$ cat src/rtl/i2s_tx_ctrl.sv
// I2S transmitter: serializes {left, right} sample pairs MSB-first with the
// standard one-bit delay after lrck, behind a single-entry holding register.
module i2s_tx_ctrl #(
    parameter int unsigned DIV   = 4,
    parameter int unsigned WIDTH = 16
) (
    input  logic             clk,
    input  logic             reset,
    input  logic             enable,
    input  logic [WIDTH-1:0] sample_l,
    input  logic [WIDTH-1:0] sample_r,
    input  logic             sample_valid,
    output logic             sample_ready,
    output logic             bck,
    output logic             lrck,
    output logic             sdata,
    output logic             underrun,
    output logic [7:0]       underrun_cnt
);

    localparam int unsigned FW = 2 * WIDTH;
    localparam int unsigned CW = $clog2(FW);
    localparam logic [7:0]    PRESC_MAX = 8'(DIV - 1);
    localparam logic [CW-1:0] CNT_LAST  = CW'(FW - 1);
    localparam logic [CW-1:0] CNT_RIGHT = CW'(WIDTH);

    typedef enum logic {StIdle, StRun} state_e;

    state_e           state_q, state_d;
    logic [7:0]       presc_q, presc_d;
    logic [CW-1:0]    bit_cnt_q, bit_cnt_d;
    logic             bck_q, bck_d;
    logic             lrck_q, lrck_d;
    logic             sdata_q, sdata_d;
    logic             underrun_q, underrun_d;
    logic [7:0]       ur_cnt_q, ur_cnt_d;
    logic [FW-1:0]    frame_q, frame_d;
    logic [WIDTH-1:0] hold_l_q, hold_l_d;
    logic [WIDTH-1:0] hold_r_q, hold_r_d;
    logic             hold_full_q, hold_full_d;
    logic             frame_start;
    logic             handshake;
    logic [CW-1:0]    cnt_inc;

    assign handshake = sample_valid & ~hold_full_q;
    assign cnt_inc   = bit_cnt_q + CW'(1);

    always_comb begin
        state_d     = state_q;
        presc_d     = presc_q;
        bit_cnt_d   = bit_cnt_q;
        bck_d       = bck_q;
        lrck_d      = lrck_q;
        sdata_d     = sdata_q;
        underrun_d  = 1'b0;
        ur_cnt_d    = ur_cnt_q;
        frame_d     = frame_q;
        hold_l_d    = hold_l_q;
        hold_r_d    = hold_r_q;
        hold_full_d = hold_full_q;
        frame_start = 1'b0;

        unique case (state_q)
            StIdle: begin
                presc_d   = '0;
                bit_cnt_d = '0;
                bck_d     = 1'b0;
                lrck_d    = 1'b0;
                sdata_d   = 1'b0;
                if (enable) begin
                    state_d     = StRun;
                    frame_start = 1'b1;
                end
            end
            StRun: begin
                if (presc_q == PRESC_MAX) begin
                    presc_d = '0;
                    bck_d   = ~bck_q;
                    if (bck_q) begin
                        // bck fall: advance one bit; the frame shifts out of its MSB
                        if (bit_cnt_q == CNT_LAST) begin
                            bit_cnt_d = '0;
                            lrck_d    = 1'b0;
                            if (enable) begin
                                sdata_d     = frame_q[FW-1];
                                frame_start = 1'b1;
                            end else begin
                                state_d = StIdle;
                                sdata_d = 1'b0;
                            end
                        end else begin
                            bit_cnt_d = cnt_inc;
                            lrck_d    = (cnt_inc >= CNT_RIGHT);
                            sdata_d   = frame_q[FW-1];
                            frame_d   = {frame_q[FW-2:0], 1'b0};
                        end
                    end
                end else begin
                    presc_d = presc_q + 8'd1;
                end
            end
            default: state_d = StIdle;
        endcase

        // Transfer uses the holding register's old content; a same-edge handshake refills it.
        if (frame_start) begin
            if (hold_full_q) begin
                frame_d     = {hold_l_q, hold_r_q};
                hold_full_d = 1'b0;
            end else begin
                frame_d    = '0;
                underrun_d = 1'b1;
                if (ur_cnt_q != 8'hFF) begin
                    ur_cnt_d = ur_cnt_q + 8'd1;
                end
            end
        end

        if (handshake) begin
            hold_l_d    = sample_l;
            hold_r_d    = sample_r;
            hold_full_d = 1'b1;
        end
    end

    always_ff @(posedge clk or negedge reset) begin
        if (!reset) begin
            state_q     <= StIdle;
            presc_q     <= '0;
            bit_cnt_q   <= '0;
            bck_q       <= 1'b0;
            lrck_q      <= 1'b0;
            sdata_q     <= 1'b0;
            underrun_q  <= 1'b0;
            ur_cnt_q    <= '0;
            frame_q     <= '0;
            hold_l_q    <= '0;
            hold_r_q    <= '0;
            hold_full_q <= 1'b0;
        end else begin
            state_q     <= state_d;
            presc_q     <= presc_d;
            bit_cnt_q   <= bit_cnt_d;
            bck_q       <= bck_d;
            lrck_q      <= lrck_d;
            sdata_q     <= sdata_d;
            underrun_q  <= underrun_d;
            ur_cnt_q    <= ur_cnt_d;
            frame_q     <= frame_d;
            hold_l_q    <= hold_l_d;
            hold_r_q    <= hold_r_d;
            hold_full_q <= hold_full_d;
        end
    end

    assign sample_ready = ~hold_full_q;
    assign bck          = bck_q;
    assign lrck         = lrck_q;
    assign sdata        = sdata_q;
    assign underrun     = underrun_q;
    assign underrun_cnt = ur_cnt_q;

endmodule

$ cat config.mk
export PLATFORM = ihp-sg13g2
export DESIGN_NAME = i2s_tx_ctrl
export DESIGN_NICKNAME = d
export VERILOG_FILES = /design/src/rtl/i2s_tx_ctrl.sv
export SDC_FILE = /design/constraint.sdc
export NUM_CORES = 1
export LEC_CHECK = 0
export BUFFER_PORTS_ARGS = -buffer_cell sg13g2_buf_2
export CAP_MARGIN = 20
export CORE_AREA = 20 20 156 159
export CTS_BUF_LIST = sg13g2_buf_8
export CTS_CLUSTER_DIAMETER = 80
export DETAILED_ROUTE_END_ITERATION = 10
export DIE_AREA = 0 0 176 179
export GPL_TIMING_DRIVEN = 0
export SETUP_SLACK_MARGIN = 0.05
export SLEW_MARGIN = 20
export SYNTH_ARGS = -nofsm -noshare
export SYNTH_HDL_FRONTEND = slang
export SYNTH_SLANG_ARGS = --single-unit
$ cat constraint.sdc
create_clock -name clk -period 1.5 [get_ports clk]
set_input_delay 0.3 -clock clk [delete_from_list [all_inputs] [get_ports clk]]
set_output_delay 0.3 -clock clk [all_outputs]
set_load 0.1 [all_outputs]
### Yosys cells after proc, flatten, opt, wreduce, memory -nomap -nowiden

Index checks and enable logic that the tools add are counted.

| storage, ports and cells | value |
|---|---|
| word-level logic and storage cells | 69 |
| input bits | 36 |
| output and inout port bits | 13 |
| flip-flop bits (word level) | 91 |

| cells by class | value |
|---|---|
| $add $sub $neg | 3 |
| multiplexer cells | 36 |
| reduce and logical (&&, ||, !) cells | 7 |
| magnitude comparators | 1 |
| eq/ne operators | 6 |
| bitwise operators | 4 |

Operator list:

| operator | number |
|---|---|
| $mux W32 | 6 |
| $mux W1 | 19 |
| $add A8 B1 Y8 const B | 2 |
| $pmux W8 S2 | 1 |
| $mux W5 | 3 |
| $pmux W1 S2 | 5 |
| $pmux W5 S2 | 1 |
| $eq A8 B2 Y1 const B | 1 |
| $mux W8 | 1 |
| $ne A8 B8 Y1 const B | 1 |
| $reduce_bool A2 Y1 | 4 |
| $add A5 B1 Y5 const B | 1 |
| $eq A5 B5 Y1 const B | 1 |
| $ge A5 B5 Y1 const B | 1 |
| $ne A2 B1 Y1 const B | 2 |
| $reduce_and A4 Y1 | 1 |
| $not A1 Y1 | 3 |
| $reduce_and A3 Y1 | 1 |
| $ne A2 B2 Y1 const B | 1 |
| $reduce_and A2 Y1 | 1 |
| $and A1 B1 Y1 | 1 |

### Logic depth before layout (Yosys ltp)

Gate-level depths: netlist (run 1).

| logic depth | value |
|---|---|
| depth in word-level cells | 7 |
| depth in mapped cells | 8 |
| mapped depth without buffers | 5 |

### Worst setup path before layout (run 1)

OpenSTA, ideal clock, no wires.

| path | value |
|---|---|
| path type | flip-flop to flip-flop |
| start | register bit_cnt_q[4] |
| end | register ur_cnt_q[5], in the netlist underrun_cnt[5] |
| clock period less this slack | 1.446 ns |
| arrival | 1.320 ns |
| cell stages (with the launch flop) | 6 |
| slack | 0.054 ns |
| cells stage by stage | dfrbpq_1 -> nand2_1 -> nor3_1 -> a21oi_2 -> nor4_1 -> mux2_1 |

| between the ends | value |
|---|---|
| cells in the longest elaborated chain, start to end | 6 |

RTL lines:

| element | RTL line | text |
|---|---|---|
| from (decl) | 31 | `logic [CW-1:0] bit_cnt_q, bit_cnt_d;` |
| from (signal assigned) | 143 | `bit_cnt_q <= bit_cnt_d;` |
| $eq A5 B5 Y1 | 81 | `if (bit_cnt_q == CNT_LAST) begin` |
| $mux W1 | 81 |  |
| $mux W1 | 79 | `if (bck_q) begin` |
| $mux W1 | 76 | `if (presc_q == PRESC_MAX) begin` |
| $pmux W1 S2 | 63 | `unique case (state_q)` |
| $reduce_and A3 Y1 (no source line) | - |  |
| to (signal assigned) | 148 | `ur_cnt_q <= ur_cnt_d;` |
| to (decl) | 36 | `logic [7:0] ur_cnt_q, ur_cnt_d;` |

No other way between the ends.
A chain may end at the register's enable or synchronous reset.

### Final worst setup path (run 1)

| path | value |
|---|---|
| start | register presc_q[6] |
| end | register frame_q[10] |

| between the ends | value |
|---|---|
| cells in the longest elaborated chain, start to end | 5 |

RTL lines:

| element | RTL line | text |
|---|---|---|
| from (decl) | 30 | `logic [7:0] presc_q, presc_d;` |
| from (signal assigned) | 142 | `presc_q <= presc_d;` |
| $eq A8 B2 Y1 * | 76 |  |
| $mux W1 | 76 |  |
| $pmux W1 S2 | 63 |  |
| $ne A2 B2 Y1 (no source line) / $reduce_bool A2 Y1 (equally long branches) | - |  |
| $reduce_and A4 Y1 (no source line) | - |  |
| to (signal assigned) | 149 | `frame_q <= frame_d;` |
| to (decl) | 37 | `logic [FW-1:0] frame_q, frame_d;` |

Mark *: on every way between the ends. The rest lies on a longest branch, timed or not.

==> results.toml, run 1 <==
[worst_hold_path]
min_to = "hold_l_q[11]"
hold_path_startpoint = "sample_l[11]"
hold_depth = 2
hp-class = "primary input to register"

[worst_setup_path]
worstRegToRegCells = 9
arrival_ns = 1.47
end_kind = "register"
cp-start-kind = "register"
cp_max_fo = 8
r2r_start = "presc_q[6]"
r2r_slack_ns = 0.14
path_class = "register to register"
cp_data_required_time_ns = 1.61
r2r_end = "frame_q[10]"

[clock_network]
holdBufCountCts = 0
clk_pin_slew_ns = 0.03
clock_latency_ns = 0.23
cts_inserted_buffers = 17
cts_buffer_depth = 2
cts.sinks = 90
cts_root_buffer = "buf_8"
htreeDepth = 4
cts_tree = "built"

[yosys]
avgSynthCellArea_um2 = 21.1
synthCells = 367
synth_top_area_share_pct = 57.0
synth_area_leaders = "dfrbpq_1 57%, mux2_1 8.0%, a21oi_2 5.8%"
yosysUniqueCellTypes = 29
ys_ff_latch = 90
syn_area_um2 = 7730
seq_area_frac_synth_pct = 57.0
synth_flop_cell = "dfrbpq_1"
yosysTopAreaCell = "dfrbpq_1"
syn_nets = 403
synth-warning-count = 1

[detailed_routing]
metal3WireLength_um = 5800
dr.pass1.iters = 4
drtAntennaViolNets = 0
wl_um = 12600
initialDrtViolationCount = 98
wl_metal4_um = 115
vias_per_cell = 6.01
dr.max_layer_used = "Metal4"
drc = 0
wl_per_cell_um = 26.3
wl_metal2_um = 6670
via_count = 2881

[die]
die_width_um = 176
taps = 0
start_util_pct = 41.8
placementRows = 36
core_area_um2 = 18500
io_pins = 49
die-area_um2 = 31500
dieHeight_um = 179

[timing]
rsz0062_at_grt = "no"
finalWorstSetupSlack_ns = 0.138
setup_viol = 0
hold_violations = 0
tightest_slew_ns = 0.287
finalCriticalPeriod_ns = 1.36
drv_fanout = 1
max_freq_mhz = 734
slew-limit-headroom_pct = 88.5
finalCritPeriodShare_pct = 90.8
fin_worst_skew_ns = 0.00393
finalSetupTns_ns = 0
finalMaxSlewViolations = 0

[final_layout]
fill_cells = 1051
drive_gt1_share_pct = 31.7
syn_to_final_growth_pct = 16.9
nets = 511
antennaDiodeCount = 0
stdcell_area_um2 = 9040

[placement]
gp_congestion = 0.495
io_buffer_count = 48
hpwlAfterDp_um = 9450
dp_slack_ns = -0.499
placed_area_um2 = 8440

[status]
violations = "fanout limit"
status = "complete, but fails checks"

[global_routing]
grt_max_degree = 17
overflow = 0
grt_pass1_wl_um = 20200
antenna_found_initial = 0
grt_pass1_vias = 3193
grt_usage_pct = 5.71

[power_and_ir_drop]
p_clk_share_pct = 25.3
ir_drop_uv = 5450
p_sw_w = 0.000902
p_leak_nw = 652
seq_power_share_pct = 66.1
p_int_w = 0.00480
power_frac_comb_pct = 8.6
p_per_area_nw_per_um2 = 631
p_sw_share_pct = 15.8

[run]
cap_violations = 0
-- stage by stage --
stage | instances | total power [W] | hold WS [ns] | util, %
6_report | 479 | 0.00571 | 0.257 | 48.9
5_1_grt | 479 | 0.00590 | 0.236 | 48.9
4_1_cts | 478 | 0.00575 | 0.240 | 48.4
3_5_place_dp | 452 | 0.00430 | 0.282 | 45.7
3_3_place_gp | 415 | 0.00428 | 0.273 | 44.2
2_1_floorplan | 367 | 0.00413 | 0.260 | -
-- cell usage after synthesis, types with 2 or more instances --
library cell / n
dfrbpq_1: 90
and2_1: 36
mux2_1: 34
a22oi_1: 32
a21oi_2: 31
nor2_2: 28
nor2_1: 22
buf_1: 14
xnor2_1: 10
inv_1: 8
nand2_1: 8
xor2_1: 7
nand3_1: 5
nor3_1: 5
o21ai_1: 5
buf_2: 4
buf_8: 4
nand4_1: 4
a21o_1: 3
buf_16: 3
nor4_1: 3
nor4_2: 3
a21oi_1: 2
-- routing by layer --
| metal | vias to the layer above | track usage (%) |
|---|---|---|
| Metal5 | - | 0 |
| Metal2 | 1288 | 14.1 |
| Metal1 | 1569 | - |
| Metal3 | 24 | 9.35 |
| Metal4 | 0 | 0 |
-- sequential cells by signal, indices dropped and copies added (netlist names), 5 cells and up --
signal	cells
bit_cnt_q	5
underrun_cnt	8
presc_q	8
frame_q	32
hold_l_q	16
hold_r_q	16
-- power by group through the flow --
stage	clock, W	sequential (W)	combinational, W
6_report	0.00145	0.00377	0.000490
5_1_grt	0.00156	0.00380	0.000541
4_1_cts	0.00147	0.00378	0.000494
3_5_place_dp	0	0.00381	0.000491
3_3_place_gp	0	0.00381	0.000466
2_1_floorplan	0	0.00378	0.000350
-- cells in the final DEF (no fill, tap or decap), drive strengths merged, types with 6 or more instances in the layout --
| cell | synthesis | final |
|---|---|---|
| a22oi | 32 | 32 |
| xor2 | 7 | 7 |
| nand2 | 8 | 8 |
| and2 | 36 | 36 |
| a21oi | 33 | 33 |
| mux2 | 34 | 34 |
| dfrbpq | 90 | 90 |
| xnor2 | 10 | 10 |
| nor2 | 50 | 50 |
| inv | 8 | 14 |
| buf | 26 | 132 |
| nor4 | 6 | 6 |
-- final cells by class --
type                            count  area [um2]  area share (%)
Sequential cell                    90        4410            48.8
Timing Repair Buffer               89         865            9.57
Buffer                             26         388            4.29
Inverter                            8        43.5           0.482
Clock inverter                      6        32.7           0.361
Clock buffer                       17         401            4.44
Multi-Input combinational cell    243        2900            32.1
-- repair_timing --
action / 4_1_cts / 5_1_grt
setup buffers: 3 / 1
setup endpoints to repair: 34 / 32
gates resized for setup: 17 / 14
gates cloned: 0 / 0
pin swaps: 3 / 4
-- worst max-delay path, cell delays in order (launching register included) --
cell	delay (ns)
dfrbpq_2	0.20
nor4_2	0.18
and4_1	0.18
buf_2	0.11
a21o_1	0.11
buf_4	0.10
buf_4	0.10
buf_4	0.11
a22oi_1	0.08
a21oi_2	0.08
-- kinds of logic (layout without fill, tap and decap cells) --
group / count (synthesis) / in the layout / share of synthesized area [%]
and+or+nand+nor: 119 / 119 / 14.7
DFF: 90 / 90 / 57.0
AOI/OAI and AO/OA: 73 / 73 / 11.6
muxes: 34 / 34 / 7.98
buffers and inverters: 34 / 146 / 5.51
xor gates and xnor gates: 17 / 17 / 3.19
-- worst max-delay path by stage --
stage / from / endpoint / slack [ns] / depth (start not counted)
6_report: presc_q[6] / frame_q[10] / 0.14 / 9
5_1_grt: presc_q[6] / frame_q[11] / 0.05 / 9
4_1_cts: presc_q[7] / frame_q[11] / 0.05 / 8
3_5_place_dp: presc_q[2] / frame_q[25] / -0.50 / 9
3_3_place_gp: reset / presc_q[6] / -0.18 / 1
2_1_floorplan: bit_cnt_q[4] / underrun_cnt[5] / 0.05 / 5
(Power assumes the default switching activity.)
==> inputs of run 2 (changes only) <==
--- a/config.mk
+++ b/config.mk
@@ -7,11 +7,11 @@
 export LEC_CHECK = 0
 export BUFFER_PORTS_ARGS = -buffer_cell sg13g2_buf_2
 export CAP_MARGIN = 20
-export CORE_AREA = 20 20 156 159
+export CORE_AREA = 25 25 161 164
 export CTS_BUF_LIST = sg13g2_buf_8
 export CTS_CLUSTER_DIAMETER = 80
 export DETAILED_ROUTE_END_ITERATION = 10
-export DIE_AREA = 0 0 176 179
+export DIE_AREA = 0 0 186 189
 export GPL_TIMING_DRIVEN = 0
 export SETUP_SLACK_MARGIN = 0.05
 export SLEW_MARGIN = 20
==> results.toml, run 2 (synthesized netlist as in run 1, its figures left out) <==
[worst_setup_path]
end_kind = "register"
cp_max_fo = 8
startpoint = "presc_q[7]"
r2r_end = "frame_q[10]"
cp_data_required_time_ns = 1.60
arrival_ns = 1.47
r2r_start = "presc_q[7]"
path_class = "register to register"
cp-start-kind = "register"
worstRegToRegCells = 9
r2r_slack_ns = 0.14
endpoint = "frame_q[10]"

[detailed_routing]
drtAntennaViolNets = 0
wl_metal2_um = 7280
wl_um = 13300
via_count = 2945
wl_per_cell_um = 27.7
dr.pass1.iters = 4
vias_per_cell = 6.14
wl_metal4_um = 171
metal3WireLength_um = 5830
initialDrtViolationCount = 136
drc = 0

[final_layout]
syn_to_final_growth_pct = 17.1
stdcell_area_um2 = 9060
layout_common_cells = "88 x dfrbpq_1, 50 x buf_2, 45 x buf_1"
largest_reg_flops = 32
antennaDiodeCount = 0
reg.largest.list = "frame_q (32), hold_l_q (16), hold_r_q (16)"
drive_gt1_share_pct = 31.7
mostFrequentLayoutCell = "dfrbpq_1"
largest_register = "frame_q"
nets = 512
final_util_pct = 49.2

[timing]
finalWorstSetupSlack_ns = 0.137
hold_slack_ns = 0.262
rsz0062_at_grt = "no"
fin_worst_skew_ns = 0.00607
slew-limit-headroom_pct = 87.8
max_freq_mhz = 734
finalMaxSlewViolations = 0
setup_viol = 0
finalCriticalPeriod_ns = 1.36
tightest_slew_ns = 0.306
drv_fanout = 1
hold_violations = 0
finalCritPeriodShare_pct = 90.9
finalSetupTns_ns = 0

[worst_hold_path]
hp-class = "primary input to register"

[die]
placementRows = 36
core_area_um2 = 18400
die-area_um2 = 35200
io_pins = 49
taps = 0
die_width_um = 186
start_util_pct = 42.0
dieHeight_um = 189

[power_and_ir_drop]
p_per_area_nw_per_um2 = 630
ir_drop_uv = 5310
p_clk_share_pct = 25.2
seq_power_share_pct = 66.0
p_sw_share_pct = 15.8
p_int_w = 0.00480
p_leak_nw = 651
p_sw_w = 0.000902
power_frac_comb_pct = 8.8

[global_routing]
grt_max_degree = 17
antenna_found_initial = 0
grt_usage_pct = 5.31
grt_pass1_vias = 3221
grt_pass1_wl_um = 21400
overflow = 0

[placement]
dp_slack_ns = -0.501
hpwlAfterDp_um = 10100
io_buffer_count = 48
placed_area_um2 = 8450
gp_congestion = 0.493

[clock_network]
clock_latency_ns = 0.23
cts_root_buffer = "buf_8"
cts.sinks = 90
cts_tree = "built"
cts_buffer_depth = 2
cts_inserted_buffers = 17
holdBufCountCts = 0
clk_pin_slew_ns = 0.03
htreeDepth = 4

[status]
violations = "fanout limit"
status = "complete, but fails checks"

[run]
cap_violations = 0
[run 2: cell count changes in the layout (fill, tap and decap cells not counted)]
cell / change
buf_1: +2
buf_2: -1
buf_4: -1
buf_8: +1
dfrbpq_1: -1
dfrbpq_2: +1
[run 2: worst min path at each step]
stage | from | to | slack, ns | depth (start not counted)
global route | sample_r[7] | hold_r_q[7] | 0.23 | 2
CTS | sample_l[1] | hold_l_q[1] | 0.24 | 2
global placement | presc_q[0] | presc_q[0] | 0.27 | 1
finish | sample_l[3] | hold_l_q[3] | 0.26 | 2
floorplan | presc_q[0] | presc_q[0] | 0.26 | 1
detailed placement | presc_q[0] | presc_q[0] | 0.28 | 1
[run 2: power by group through the flow]
| stage | sequential, W | combinational, W | clock [W] |
|---|---|---|---|
| floorplan | 0.00378 | 0.000350 | 0 |
| global placement | 0.00380 | 0.000469 | 0 |
| detailed placement | 0.00381 | 0.000501 | 0 |
| CTS | 0.00378 | 0.000506 | 0.00147 |
| global route | 0.00380 | 0.000551 | 0.00156 |
| finish | 0.00377 | 0.000501 | 0.00144 |
[run 2: per-layer routing]
layer | global-route usage, % | part of all wire (%) | vias up
Metal1 | - | - | 1574
Metal2 | 12.9 | 55 | 1341
Metal3 | 8.70 | 44 | 30
Metal4 | 0.0377 | 1.3 | 0
Metal5 | 0 | 0 | -
[run 2: stage by stage]
| step | power [W] | std cells |
|---|---|---|
| 3_5_place_dp | 0.00431 | 453 |
| 6_report | 0.00571 | 480 |
| 2_1_floorplan | 0.00413 | 367 |
| 4_1_cts | 0.00575 | 477 |
| 3_3_place_gp | 0.00427 | 415 |
| 5_1_grt | 0.00591 | 480 |
[run 2: layout make-up]
| cell class | count | area (um2) |
|---|---|---|
| fill | 1038 | 9360 |
| sequential | 90 | 4410 |
| multi-input combinational | 243 | 2900 |
| timing repair buffer | 90 | 865 |
| buffer | 26 | 403 |
| clock buffer | 17 | 401 |
| inverter | 8 | 43.5 |
| clock inverter | 6 | 32.7 |
[run 2: worst max-delay path: stages (launching register included)]
cell	delay (ns)
dfrbpq_2	0.19
nor4_2	0.19
and4_1	0.20
buf_8	0.09
a21o_1	0.10
buf_4	0.10
buf_4	0.10
buf_4	0.11
a22oi_1	0.08
a21oi_2	0.09
[run 2: repair_timing]
action / in CTS / in global routing
setup endpoints to repair: 34 / 37
setup buffers: 1 / 3
gates resized for setup: 18 / 13
hold endpoints to repair: 0 / 0
pin swaps: 2 / 6
==> inputs of run 3 (changes only) <==
==> constraint.sdc (replaced) <==
create_clock -name clk -period 1.51 [get_ports clk]
set_input_delay 0.302 -clock clk [delete_from_list [all_inputs] [get_ports clk]]
set_output_delay 0.302 -clock clk [all_outputs]
set_load 0.1 [all_outputs]
==> results.toml, run 3 (synthesized netlist as in run 1, its figures left out) <==
[worst_setup_path]
crit_chain = "nor4_2, and4_1, buf_8, a21o_1, buf_4, buf_4, buf_4, a22oi_1, a21oi_2"
r2r_start = "presc_q[7]"
cp_data_required_time_ns = 1.62
cp_common_cell = "buf_4"
cpPeakStageDelay_ns = 0.20
crit_path_top_delay_cell = "and4_1"
cp_max_fo = 8
cp-start-kind = "register"
crit_family = "buffers and inverters"
r2r_end = "frame_q[10]"
cp.depth = 9
worstRegToRegCells = 9
path_class = "register to register"
end_kind = "register"
r2r_slack_ns = 0.13
cp.buffers_inverters = 4
arrival_ns = 1.49

[placement]
dpl.cell_count = 453
hpwlAfterDp_um = 10100
io_buffer_count = 48
gp_congestion = 0.493
placed_area_um2 = 8450

[final_layout]
final_util_pct = 49.3
layout_common_cells = "88 x dfrbpq_1, 49 x buf_2, 45 x buf_1"
reg.largest.list = "frame_q (32), hold_l_q (16), hold_r_q (16)"
final_cells = 480
stdcell_area_um2 = 9070
largest_reg_flops = 32
antennaDiodeCount = 0
syn_to_final_growth_pct = 17.3
drive_gt1_share_pct = 31.7
mostFrequentLayoutCell = "dfrbpq_1"
largest_register = "frame_q"
fill_cells = 1035
nets = 512

[detailed_routing]
wl_metal2_um = 7280
via_count = 2941
drtAntennaViolNets = 0
vias_per_cell = 6.13
metal3WireLength_um = 5800
wl_um = 13200
dr.pass1.iters = 4
wl_metal4_um = 147
wl_per_cell_um = 27.6
drc = 0
initialDrtViolationCount = 146

[die]
die_width_um = 186
dieHeight_um = 189
core_area_um2 = 18400
start_util_pct = 42.0
taps = 0
placementRows = 36
die-area_um2 = 35200
io_pins = 49

[timing]
fin_worst_skew_ns = 0.00605
finalCriticalPeriod_ns = 1.38
drv_fanout = 1
rsz0062_at_grt = "no"
finalCritPeriodShare_pct = 91.5
slew-limit-headroom_pct = 87.8
hold_slack_ns = 0.263
finalMaxSlewViolations = 0
tightest_slew_ns = 0.306
max_freq_mhz = 723
setup_viol = 0
hold_violations = 0

[clock_network]
cts.sinks = 90
cts_tree = "built"
cts_inserted_buffers = 17
clk_pin_slew_ns = 0.03
cts_buffer_depth = 2
htreeDepth = 4
holdBufCountCts = 0
cts_root_buffer = "buf_8"
clock_latency_ns = 0.23

[worst_hold_path]
hp-class = "primary input to register"
hold_depth = 2
min_to = "hold_l_q[1]"
hold_path_startpoint = "sample_l[1]"

[power_and_ir_drop]
p_sw_w = 0.000894
p_leak_nw = 652
p_int_w = 0.00477
seq_power_share_pct = 66.1
p_clk_share_pct = 25.2
p_per_area_nw_per_um2 = 625
ir_drop_uv = 5280
power_frac_comb_pct = 8.8
p_sw_share_pct = 15.8

[global_routing]
grt_pass1_vias = 3216
grt_pass1_wl_um = 21300
grt_usage_pct = 5.31
overflow = 0
grt_max_degree = 17
antenna_found_initial = 0

[status]
violations = "fanout limit"
status = "complete, but fails checks"

[run]
cap_violations = 0
run 3: power groups by stage:
stage	combinational, W	clock [W]	sequential (W)
2_1_floorplan	0.000347	0	0.00375
6_report	0.000497	0.00143	0.00374
5_1_grt	0.000547	0.00155	0.00377
4_1_cts	0.000502	0.00146	0.00375
3_3_place_gp	0.000466	0	0.00378
3_5_place_dp	0.000497	0	0.00378
run 3: area by class of cell:
| type | count | area (um2) | area share, % |
|---|---|---|---|
| Buffer | 26 | 417 | 4.60 |
| Clock buffer | 17 | 401 | 4.42 |
| Sequential cell | 90 | 4410 | 48.6 |
| Multi-Input combinational cell | 243 | 2900 | 32.0 |
| Clock inverter | 6 | 32.7 | 0.360 |
| Inverter | 8 | 43.5 | 0.480 |
| Timing Repair Buffer | 90 | 865 | 9.54 |
run 3: routing by layer:
| metal | GRT usage [%] | vias to the layer above | share of wire [%] |
|---|---|---|---|
| Metal5 | 0 | - | 0.023 |
| Metal2 | 12.9 | 1326 | 55 |
| Metal1 | - | 1575 | - |
| Metal3 | 8.69 | 38 | 44 |
| Metal4 | 0.0377 | 2 | 1.1 |
run 3: worst max-delay path by stage:
stage	startpoint	slack [ns]	end
global route	presc_q[7]	0.06	frame_q[10]
finish	presc_q[7]	0.13	frame_q[10]
CTS	presc_q[7]	0.05	frame_q[17]
global placement	reset	-0.16	underrun_cnt[4]
detailed placement	presc_q[7]	-0.49	frame_q[17]
floorplan	bit_cnt_q[4]	0.06	underrun_cnt[5]
run 3: repair_timing:
action | CTS | global route
setup buffers | 1 | 3
pin swaps | 2 | 5
setup endpoints to repair | 34 | 36
gates resized for setup | 16 | 16
run 3: through the flow:
stage	setup WS, ns	setup TNS, ns	power, W
floorplan	0.0635	0	0.00410
global placement	-0.155	-12.38	0.00424
CTS	0.0486	0	0.00571
global route	0.0639	0	0.00587
detailed placement	-0.491	-14.36	0.00428
finish	0.128	0	0.00567
